**config.mk**
```make
export PLATFORM = ihp-sg13g2
export DESIGN_NAME = recop_pkt_tx
export DESIGN_NICKNAME = d
export VERILOG_FILES = /design/src/rtl/recop_pkt_tx.sv
export SDC_FILE = /design/constraint.sdc
export NUM_CORES = 1
export LEC_CHECK = 0
export BUFFER_PORTS_ARGS = -buffer_cell sg13g2_buf_4
export CAP_MARGIN = 20
export CORE_MARGIN = 35
export CORE_UTILIZATION = 63
export CTS_CLUSTER_DIAMETER = 200
export DETAILED_ROUTE_END_ITERATION = 8
export GPL_TIMING_DRIVEN = 0
export PLACE_DENSITY = 0.84
export SLEW_MARGIN = 20
export SYNTH_ARGS = -nofsm -noshare
export SYNTH_HDL_FRONTEND = slang
export SYNTH_SLANG_ARGS = --single-unit
```
**constraint.sdc**
```tcl
create_clock -name clk -period 3.3 [get_ports clk]
set_input_delay 0.825 -clock clk [delete_from_list [all_inputs] [get_ports clk]]
set_output_delay 0.825 -clock clk [all_outputs]
set_load 0.02 [all_outputs]
```
**src/rtl/recop_pkt_tx.sv**
```systemverilog
// ReCOP-to-Nios packet transmitter: queues (addr, data) packets and presents each
// on the receive lines with a timed pk_detect strobe followed by a mandatory gap.
module recop_pkt_tx #(
   parameter int DEPTH       = 4,
   parameter int HOLD_CYCLES = 16,
   parameter int GAP_CYCLES  = 4
) (
   input  logic        clk,
   input  logic        reset_n,
   input  logic        send_valid,
   input  logic [7:0]  send_addr,
   input  logic [31:0] send_data,
   output logic        send_ready,
   input  logic        ovf_clr,
   output logic        pk_detect,
   output logic [7:0]  recv_addr,
   output logic [31:0] recv_data,
   output logic        busy,
   output logic        overflow
);

   localparam int PW   = $clog2(DEPTH);
   localparam int CNTW = PW + 1;
   localparam int MAXC = (HOLD_CYCLES > GAP_CYCLES) ? HOLD_CYCLES : GAP_CYCLES;
   localparam int TW   = (MAXC > 1) ? $clog2(MAXC) : 1;

   localparam logic [CNTW-1:0] FULL    = CNTW'(DEPTH);
   localparam logic [TW-1:0]   HOLD_LD = TW'(HOLD_CYCLES - 1);
   localparam logic [TW-1:0]   GAP_LD  = TW'(GAP_CYCLES - 1);

   typedef enum logic [1:0] {IDLE, SETUP, HOLD, GAP} state_t;

   state_t          state_q, state_d;
   logic [TW-1:0]   tmr_q, tmr_d;
   logic [PW-1:0]   wr_ptr_q, wr_ptr_d;
   logic [PW-1:0]   rd_ptr_q, rd_ptr_d;
   logic [CNTW-1:0] count_q, count_d;
   logic            pk_q, pk_d;
   logic [7:0]      addr_q, addr_d;
   logic [31:0]     data_q, data_d;
   logic            busy_q, busy_d;
   logic            ovf_q, ovf_d;
   logic            push, pop;

   logic [7:0]      mem_addr [DEPTH];
   logic [31:0]     mem_data [DEPTH];

   always_comb begin
      state_d  = state_q;
      tmr_d    = tmr_q;
      wr_ptr_d = wr_ptr_q;
      rd_ptr_d = rd_ptr_q;
      count_d  = count_q;
      pk_d     = pk_q;
      addr_d   = addr_q;
      data_d   = data_q;
      pop      = 1'b0;
      // Acceptance looks only at registered occupancy, so a push while full is
      // dropped even if a pop happens on the same edge.
      push     = send_valid && (count_q != FULL);

      case (state_q)
         IDLE: begin
            if (count_q != '0) pop = 1'b1;
         end
         SETUP: begin
            state_d = HOLD;
            pk_d    = 1'b1;
            tmr_d   = HOLD_LD;
         end
         HOLD: begin
            if (tmr_q == '0) begin
               state_d = GAP;
               pk_d    = 1'b0;
               tmr_d   = GAP_LD;
            end else begin
               tmr_d = tmr_q - TW'(1);
            end
         end
         GAP: begin
            if (tmr_q == '0) begin
               if (count_q != '0) pop = 1'b1;
               else               state_d = IDLE;
            end else begin
               tmr_d = tmr_q - TW'(1);
            end
         end
         default: state_d = IDLE;
      endcase

      if (pop) begin
         state_d  = SETUP;
         addr_d   = mem_addr[rd_ptr_q];
         data_d   = mem_data[rd_ptr_q];
         rd_ptr_d = rd_ptr_q + PW'(1);
      end
      if (push) wr_ptr_d = wr_ptr_q + PW'(1);

      case ({push, pop})
         2'b10:   count_d = count_q + CNTW'(1);
         2'b01:   count_d = count_q - CNTW'(1);
         default: count_d = count_q;
      endcase

      // A dropped push beats a simultaneous clear.
      if (send_valid && !push) ovf_d = 1'b1;
      else if (ovf_clr)        ovf_d = 1'b0;
      else                     ovf_d = ovf_q;

      busy_d = (state_d != IDLE) || (count_d != '0);
   end

   always_ff @(posedge clk or negedge reset_n) begin
      if (!reset_n) begin
         state_q  <= IDLE;
         tmr_q    <= '0;
         wr_ptr_q <= '0;
         rd_ptr_q <= '0;
         count_q  <= '0;
         pk_q     <= 1'b0;
         addr_q   <= '0;
         data_q   <= '0;
         busy_q   <= 1'b0;
         ovf_q    <= 1'b0;
      end else begin
         state_q  <= state_d;
         tmr_q    <= tmr_d;
         wr_ptr_q <= wr_ptr_d;
         rd_ptr_q <= rd_ptr_d;
         count_q  <= count_d;
         pk_q     <= pk_d;
         addr_q   <= addr_d;
         data_q   <= data_d;
         busy_q   <= busy_d;
         ovf_q    <= ovf_d;
      end
   end

   // Storage needs no reset; occupancy alone decides what is valid.
   always_ff @(posedge clk) begin
      if (push) begin
         mem_addr[wr_ptr_q] <= send_addr;
         mem_data[wr_ptr_q] <= send_data;
      end
   end

   assign send_ready = (count_q != FULL);
   assign pk_detect  = pk_q;
   assign recv_addr  = addr_q;
   assign recv_data  = data_q;
   assign busy       = busy_q;
   assign overflow   = ovf_q;

endmodule

```
==> results of run 1 <==
cell usage after synthesis (all sizes together):
master and instances:
dfrbpq 216, mux2 201, mux4 40, buf 36
inv 10, o21ai 8, nand2 7, nor2 7
nor3 7, a21oi 5, a221oi 3, nand2b 3
nand3 3, xor2 3, a21o 2, dlygate4sd1 2
dlygate4sd2 2, nand4 2, or2 2, xnor2 2
a22oi 1, and2 1, nand3b 1, nor2b 1
nor4 1, or3 1, tiehi 1
area by class of cell:
| cell class | count | area, um2 |
|---|---|---|
| flip-flops and latches | 216 | 10600 |
| multi-input cells | 301 | 5780 |
| fillers | 843 | 4970 |
| repair buffers | 128 | 1560 |
| clock buffers | 33 | 1390 |
| tie cells | 160 | 1160 |
| plain buffers | 40 | 550 |
| inverters | 10 | 67.1 |
routing by layer:
layer,part of all wire (%),vias up,GRT usage (%)
Metal1,-,2802,-
Metal2,56,2445,18.1
Metal3,43,66,11.2
Metal4,1.1,0,0
Metal5,0,-,0
critical path, cell delays in order:
cell     delay (ns)
buf_4          0.07
buf_1          0.09
buf_1          0.16
o21ai_1        0.12
nor3_1         0.34
buf_2          0.19
buf_1          0.29
mux2_1         0.24
through the flow:
| step | instances | setup WS [ns] | instance area, um2 | util (%) | total power, mW |
|---|---|---|---|---|---|
| CTS | 888 | 1.14 | 21100 | 80.9 | 11.0 |
| global route | 888 | 1.04 | 21100 | 80.9 | 11.4 |
| global placement | 814 | 1.22 | 19400 | 74.5 | 8.74 |
| floorplan | 727 | 1.60 | 18100 | - | 7.98 |
| detailed placement | 855 | 0.859 | 19700 | 75.6 | 8.96 |
| finish | 888 | 1.14 | 21100 | 80.9 | 11.0 |
kinds of logic after synthesis:
kind of cell | after synthesis | synth area share [%]
buffers and inverters | 50 | 3.63
multiplexers | 241 | 30.4
AND/OR/NAND/NOR | 36 | 1.99
flip-flops | 216 | 62.3
AO/OA/AOI/OAI | 19 | 1.17
XOR/XNOR | 5 | 0.427
other | 1 | 0.0427
registers in the layout, summed over array words and instances (netlist names):
name	cells
busy	1
count_q	3
mem_addr	32
mem_data	128
overflow	1
pk_detect	1
rd_ptr_q	2
recv_addr	8
recv_data	32
state_q	2
tmr_q	4
wr_ptr_q	2
final timing paths:
kind / slack [ns] / end / cells past startpoint
setup reg to reg: 1.29 / recv_addr[2]$_DFFE_PN0P_ / 9
min in group asynchronous: 1.10 / recv_data[2]$_DFFE_PN0P_ / 3
setup / recovery: 1.14 / mem_data[0][29]$_DFFE_PP_ / 8
hold / removal: 0.31 / wr_ptr_q[0]$_DFFE_PN0P_ / 1
max in group asynchronous: 1.77 / recv_data[15]$_DFFE_PN0P_ / 4
hold reg to reg: 0.31 / wr_ptr_q[0]$_DFFE_PN0P_ / 1
cell usage in the layout (no fill, tap or decap), types with 2 or more instances in the layout:
master / netlist / final
dfrbpq_1: 216 / 216
mux2_1: 200 / 200
tiehi: 1 / 160
buf_4: 2 / 89
buf_1: 7 / 48
mux4_1: 40 / 40
buf_16: 1 / 29
buf_2: 17 / 17
buf_8: 9 / 14
inv_1: 9 / 9
o21ai_1: 8 / 8
nand2_1: 7 / 7
nor2_1: 6 / 6
nor3_1: 6 / 6
a21oi_1: 5 / 5
a221oi_1: 3 / 3
nand2b_1: 3 / 3
nand3_1: 3 / 3
xor2_1: 3 / 3
or2_1: 2 / 2
nand4_1: 2 / 2
dlygate4sd1_1: 2 / 2
xnor2_1: 2 / 2
dlygate4sd2_1: 2 / 2
power by group:
part	switching, mW	internal [mW]	total (mW)
logic	1.15	1.95	3.10
registers	0.466	5.36	5.82
clock network	0.711	1.34	2.05
==> flow_summary.toml, run 1 <==
[floorplanning]
well_tap_count = 0
die_width_um = 234
die_h_um = 234
initial_core_util_pct = 65.2
die_area_mm2 = 0.0549
core_mm2 = 0.0261
rows = 42
ios = 88

[yosys]
netlist.area_leader.share_pct = 62.3
synth.distinct_cells = 36
synthTopCellsByArea = "dfrbpq_1 (62%), mux2_1 (21%), mux4_1 (9.0%)"
synth_largest_area_cell = "dfrbpq_1"
ys_ff_latch = 216
synth_area_mm2 = 0.0170
synth_seq_area_share_pct = 62.3
syn_inst = 568
synth_warnings = 1
syn_avg_cell_area_um2 = 29.9

[cells_and_area]
drive_gt1_share_pct = 17.6
area_delta_synth_final_pct = 24.1
n_antenna_cell = 0
fin_nets = 933

[clock_tree]
clk_path_buf_depth = 3
postCtsSetupBuffers = 0
clkLatencyLatePin_ns = 0.30
hold_buffers = 0
clkSinkCount = 216
clkTransAtPathRegs_ns = 0.03
cts.htree.levels = 2
cts_root_buf = "buf_8"
cts_tree = "done"
cts-resized-gates = 0
numCtsBuffers = 32

[drt]
wl_metal4_um = 324
route.detailed.drc = 0
wl_per_cell_um = 33.5
drt-initial-drc-count = 238
wl_metal2_mm = 16.8
vias = 5313
wl_mm = 29.8
routed_via_density = 5.98
drt_pass1_iterations = 4
wl_metal3_mm = 12.7
antenna_left = 0

[job]
drv_cap = 0

[sta]
fin_tns_setup_ns = 0
finClkSkew_ns = 0.0109
hold_viol_final = 0
worst_slew_pin_slew_ns = 0.452
whs_ns = 0.312
maxSlewHeadroom_pct = 82.0
finalSetupViolCount = 0
slew_violations = 0
drv_fanout = 0
rsz0062_at_grt = "no"
period_needed_ns = 2.16
post-route-period-util_pct = 65.6
fmax_mhz = 462

[grt]
antenna_found_initial = 0
first_global_vias = 5970
track_usage_pct = 7.15
gr-total-overflow = 0
grt_pass1_wl_mm = 45.4
grt_max_degree = 9

[placement]
port_buffers = 87
dpl.hpwl_mm = 22.8
gp_congestion = 0.498

[hold_path]
hold_start = "wr_ptr_q[0]$_DFFE_PN0P_"
hold_class = "flop to flop"

[critical_path]
critPathLaunch = "send_valid"
cp_data_required_time_ns = 3.48
path_class = "primary input to flop"
worstPathMaxFanout = 8
r2r_start = "tmr_q[0]$_DFFE_PN0P_"
worst_setup_path_start_kind = "primary input"
arrival_ns = 2.34
endpoint_kind = "flop"

[power_and_ir_drop]
vdd_drop_max_mv = 3.86
p_leak_nw = 502
p_per_area_mw_per_mm2 = 520

[outcome]
status = "completed"
Note: power is estimated with default switching activity, not from simulation.
==> inputs of run 2 (changes only) <==
--- a/config.mk
+++ b/config.mk
@@ -8,11 +8,11 @@
 export BUFFER_PORTS_ARGS = -buffer_cell sg13g2_buf_4
 export CAP_MARGIN = 20
 export CORE_MARGIN = 35
-export CORE_UTILIZATION = 63
+export CORE_UTILIZATION = 58
 export CTS_CLUSTER_DIAMETER = 200
 export DETAILED_ROUTE_END_ITERATION = 8
 export GPL_TIMING_DRIVEN = 0
-export PLACE_DENSITY = 0.84
+export PLACE_DENSITY = 0.77
 export SLEW_MARGIN = 20
 export SYNTH_ARGS = -nofsm -noshare
 export SYNTH_HDL_FRONTEND = slang
==> constraint.sdc (replaced) <==
create_clock -name clk -period 2.1 [get_ports clk]
set_input_delay 0.525 -clock clk [delete_from_list [all_inputs] [get_ports clk]]
set_output_delay 0.525 -clock clk [all_outputs]
set_load 0.02 [all_outputs]
==> run 2 against run 1 <==
Global-route usage is 0.22 points lower; highest routed layer is now Metal5; wire length increased by 1.7%; via count about the same.
==> flow_summary.toml, run 2 (synthesis results as in run 1) <==
[clock_tree]
cts.htree.levels = 2
cts_root_buf = "buf_8"
numCtsBuffers = 32
hold_buffers = 0
cts_tree = "done"
clkTransAtPathRegs_ns = 0.03
clkSinkCount = 216
clk_path_buf_depth = 3
clkLatencyLatePin_ns = 0.30

[critical_path]
arrival_ns = 2.15
rrSetupSlack_ns = 0.13
critPathLaunch = "tmr_q[3]$_DFFE_PN0P_"
path_class = "flop to flop"
r2r_end = "recv_addr[6]$_DFFE_PN0P_"
r2r_start = "tmr_q[3]$_DFFE_PN0P_"
r2r_cells = 9
worstPathMaxFanout = 8
worst_setup_path_start_kind = "flop"
endpoint_kind = "flop"
cp_data_required_time_ns = 2.28

[cells_and_area]
n_antenna_cell = 0
largest_register_ff_count = 128
largest_register = "mem_data"
multiInputGateArea_mm2 = 0.00578
layout_commonest_cell = "dfrbpq_1"
register_area_mm2 = 0.0106
fillers = 1055
fin_nets = 932
drive_gt1_share_pct = 17.9
fin_area_mm2 = 0.0211
final_cell_mix = "dfrbpq_1 (216), mux2_1 (200), tiehi (160)"
area_delta_synth_final_pct = 24.1

[floorplanning]
die_h_um = 241
rows = 44
die_width_um = 241
die_area_mm2 = 0.0582
initial_core_util_pct = 59.8
core_mm2 = 0.0284
well_tap_count = 0
ios = 88

[drt]
antenna_left = 0
routed_via_density = 5.99
vias = 5310
drt_pass1_iterations = 4
route.detailed.drc = 0
wl_mm = 30.3
drt-initial-drc-count = 242
wl_per_cell_um = 34.1

[outcome]
status = "completed"

[placement]
gp_congestion = 0.519
dpl.hpwl_mm = 23.3
place_area_mm2 = 0.0197
port_buffers = 87
pre_cts_slack_ns = -0.0441

[grt]
antenna_found_initial = 0
grt_pass1_wl_mm = 46.2
first_global_vias = 6001
gr-total-overflow = 0
track_usage_pct = 6.93
grt_max_degree = 9

[power_and_ir_drop]
switching_share_pct = 21.3
p_int_mw = 13.6
power_frac_comb_pct = 28.3
switching_power_mw = 3.69
p_leak_nw = 646
p_per_area_mw_per_mm2 = 819
p_clk_share_pct = 18.7
power_mw = 17.3
vdd_drop_max_mv = 5.88
seqPwrFrac_pct = 53.0

[hold_path]
hold_class = "flop to flop"
whs_path_depth = 2
min_to = "pk_detect$_DFFE_PN0P_"
hold_start = "pk_detect$_DFFE_PN0P_"

[sta]
finalWorstSetupSlack_ns = 0.133
maxSlewHeadroom_pct = 81.8
worst_slew_pin_slew_ns = 0.455
rsz0062_at_grt = "no"
hold_viol_final = 0
post-route-period-util_pct = 93.7
drv_fanout = 0
period_needed_ns = 1.97
slew_violations = 0
fmax_mhz = 508
finalSetupViolCount = 0
finClkSkew_ns = 0.00676

[job]
drv_cap = 0
[run 2: cell types whose count changed in the layout (fill, tap and decap cells not counted), sizes merged]
cell | before | now
buf | 197 | 196
[run 2: layout make-up]
cell class / instances / share of cell area [%]
Sequential cell: 216 / 50.2
Multi-Input combinational cell: 301 / 27.4
Timing Repair Buffer: 127 / 7.39
Clock buffer: 33 / 6.58
Tie cell: 160 / 5.51
Buffer: 40 / 2.61
Inverter: 10 / 0.318
[run 2: power groups by stage]
stage / clock network [mW] / registers [mW] / logic, mW
floorplan: 0 / 9.13 / 3.41
global placement: 0 / 9.09 / 4.68
detailed placement: 0 / 9.20 / 4.92
CTS: 3.25 / 9.17 / 4.96
global route: 3.38 / 9.32 / 5.26
finish: 3.23 / 9.15 / 4.89
[run 2: per-stage QoR]
step,TNS [ns],util [%],hold WS (ns),cells
floorplan,0,-,0.281,727
global placement,0,68.3,0.286,814
detailed placement,-0.713,69.3,0.307,854
CTS,0,74.2,0.316,887
global route,0,74.2,0.323,887
finish,0,74.2,0.313,887
[run 2: timing repair]
action | in CTS | in global routing
endpoints found under the setup margin | 0 | 30
gates resized for setup | 0 | 3
setup buffers | 0 | 0
[run 2: worst max-delay path, cell delays in order, from the launching register on]
cell and delay, ns:
dfrbpq_1 0.22, nor4_2 0.27, a21o_2 0.19, buf_8 0.07
buf_1 0.21, inv_8 0.06, nor2_2 0.22, buf_8 0.14
buf_1 0.24, mux2_1 0.22
[run 2: per-layer routing]
layer	wire (um)	vias up	share of wire [%]	global-route usage, %
Metal1	-	2784	-	-
Metal2	16300	2463	54	16.8
Metal3	13600	61	45	11.4
Metal4	323	2	1.1	0
Metal5	17	-	0.056	0
[run 2: how the worst max path moves through the flow]
stage / endpoint
6_report: recv_addr[6]$_DFFE_PN0P_
5_1_grt: recv_addr[6]$_DFFE_PN0P_
4_1_cts: recv_data[7]$_DFFE_PN0P_
2_1_floorplan: mem_addr[0][0]$_DFFE_PP_
3_5_place_dp: mem_data[0][22]$_DFFE_PP_
3_3_place_gp: mem_addr[0][1]$_DFFE_PP_
==> inputs of run 3 (changes only) <==
--- a/config.mk
+++ b/config.mk
@@ -7,6 +7,7 @@
 export LEC_CHECK = 0
 export BUFFER_PORTS_ARGS = -buffer_cell sg13g2_buf_4
 export CAP_MARGIN = 20
+export CORE_ASPECT_RATIO = 1.25
 export CORE_MARGIN = 35
 export CORE_UTILIZATION = 58
 export CTS_CLUSTER_DIAMETER = 200
==> run 3 against run 2 <==
Final cell count increased by 0.34%; worst hold slack got worse by 0.013 ns; die area increased by 0.26%; clock skew increased by 0.0038 ns; sequential power about the same; critical path depth increased by 1.
==> flow_summary.toml, run 3 (synthesis results as in run 1) <==
[power_and_ir_drop]
p_per_area_mw_per_mm2 = 818
p_clk_share_pct = 18.7
switching_share_pct = 21.3
power_frac_comb_pct = 28.3
vdd_drop_max_mv = 8.36
switching_power_mw = 3.69
seqPwrFrac_pct = 52.9
p_int_mw = 13.6
p_leak_nw = 629

[placement]
place_area_mm2 = 0.0197
gp_congestion = 0.526
placed_cells = 854
port_buffers = 87
dpl.hpwl_mm = 23.2

[grt]
antenna_found_initial = 0
first_global_vias = 5916
grt_max_degree = 9
track_usage_pct = 6.80
grt_pass1_wl_mm = 45.6
gr-total-overflow = 0

[drt]
antenna_left = 0
route.detailed.drc = 0
drt-initial-drc-count = 210
wl_mm = 30.1
drt_pass1_iterations = 4
wl_per_cell_um = 33.8
vias = 5338
routed_via_density = 6.00

[cells_and_area]
fin_area_mm2 = 0.0211
n_antenna_cell = 0
fin_nets = 935
largest_register_ff_count = 128
drive_gt1_share_pct = 17.9
area_delta_synth_final_pct = 24.4
final_cell_count_no_fill = 890
layout_commonest_cell = "dfrbpq_1"
final_cell_mix = "dfrbpq_1 (216), mux2_1 (200), tiehi (160)"
fin_util_pct = 74.7
largest_register = "mem_data"

[sta]
period_needed_ns = 1.82
post-route-period-util_pct = 86.8
slew_violations = 0
fin_tns_setup_ns = 0
fmax_mhz = 549
worst_slew_pin_slew_ns = 0.447
drv_fanout = 0
hold_viol_final = 0
finClkSkew_ns = 0.0106
rsz0062_at_grt = "no"
finalSetupViolCount = 0
maxSlewHeadroom_pct = 82.2

[clock_tree]
cts_root_buf = "buf_8"
numCtsBuffers = 32
clkSinkCount = 216
cts.htree.levels = 2
clkLatencyLatePin_ns = 0.30
clk_path_buf_depth = 3
clkTransAtPathRegs_ns = 0.03
cts_tree = "done"

[floorplanning]
rows = 49
initial_core_util_pct = 60.1
die_area_mm2 = 0.0583
die_width_um = 223
well_tap_count = 0
core_mm2 = 0.0283
ios = 88
die_h_um = 261

[outcome]
status = "completed"

[critical_path]
endpoint_kind = "flop"
worstPathMaxFanout = 8
cp_data_required_time_ns = 2.27
worst_setup_path_start_kind = "flop"
path_class = "flop to flop"
arrival_ns = 2.00

[hold_path]
hold_class = "flop to flop"

[job]
drv_cap = 0
run 3: per-layer routing:
metal	track usage, %	wire length (um)	vias to the layer above
Metal1	-	-	2794
Metal2	17.1	16800	2479
Metal3	10.7	12900	65
Metal4	0	365	0
Metal5	0	0	-
run 3: path summary, 6_finish.rpt:
| kind | from | end | slack, ns | cells after the start |
|---|---|---|---|---|
| max in group asynchronous | reset_n | recv_data[20]$_DFFE_PN0P_ | 1.05 | 3 |
| min reg2reg | overflow$_DFFE_PN0P_ | overflow$_DFFE_PN0P_ | 0.30 | 2 |
| max reg2reg | tmr_q[0]$_DFFE_PN0P_ | recv_data[24]$_DFFE_PN0P_ | 0.28 | 10 |
| max | tmr_q[0]$_DFFE_PN0P_ | recv_data[24]$_DFFE_PN0P_ | 0.28 | 10 |
| min in group asynchronous | reset_n | recv_data[14]$_DFFE_PN0P_ | 0.62 | 2 |
| min | overflow$_DFFE_PN0P_ | overflow$_DFFE_PN0P_ | 0.30 | 2 |
run 3: per-stage QoR:
stage	power, mW	hold slack [ns]	worst slack [ns]
final	17.3	0.300	0.277
after global routing	18.0	0.324	0.157
after CTS	17.4	0.305	0.0884
after detailed placement	14.1	0.296	0.00254
after global placement	13.8	0.295	0.284
after floorplan	12.5	0.281	0.704
run 3: worst max-delay path, stage by stage, from the launching register on:
cell,delay [ns]
dfrbpq_1,0.22
nor4_2,0.26
a21o_2,0.18
buf_8,0.07
buf_1,0.21
inv_8,0.06
nor2_2,0.07
buf_8,0.10
buf_8,0.07
buf_1,0.23
mux2_1,0.22
run 3: layout make-up:
cell class	count	area, um2
flip-flops and latches	216	10600
fillers	1078	7150
multi-input cells	301	5780
repair buffers	130	1590
clock buffers	33	1390
tie cells	160	1160
plain buffers	40	550
inverters	10	67.1
run 3: power by group through the flow:
| stage | registers [mW] | logic (mW) | clock network, mW |
|---|---|---|---|
| after floorplan | 9.13 | 3.41 | 0 |
| after detailed placement | 9.20 | 4.90 | 0 |
| final | 9.15 | 4.90 | 3.23 |
| after global routing | 9.32 | 5.26 | 3.39 |
| after CTS | 9.17 | 4.94 | 3.25 |
| after global placement | 9.09 | 4.67 | 0 |
run 3: what timing repair did:
action	4_1_cts	5_1_grt
endpoints found under the setup margin	0	20
hold endpoints to repair	0	0
setup buffers	0	3
hold buffers	0	0
resized for setup	0	1
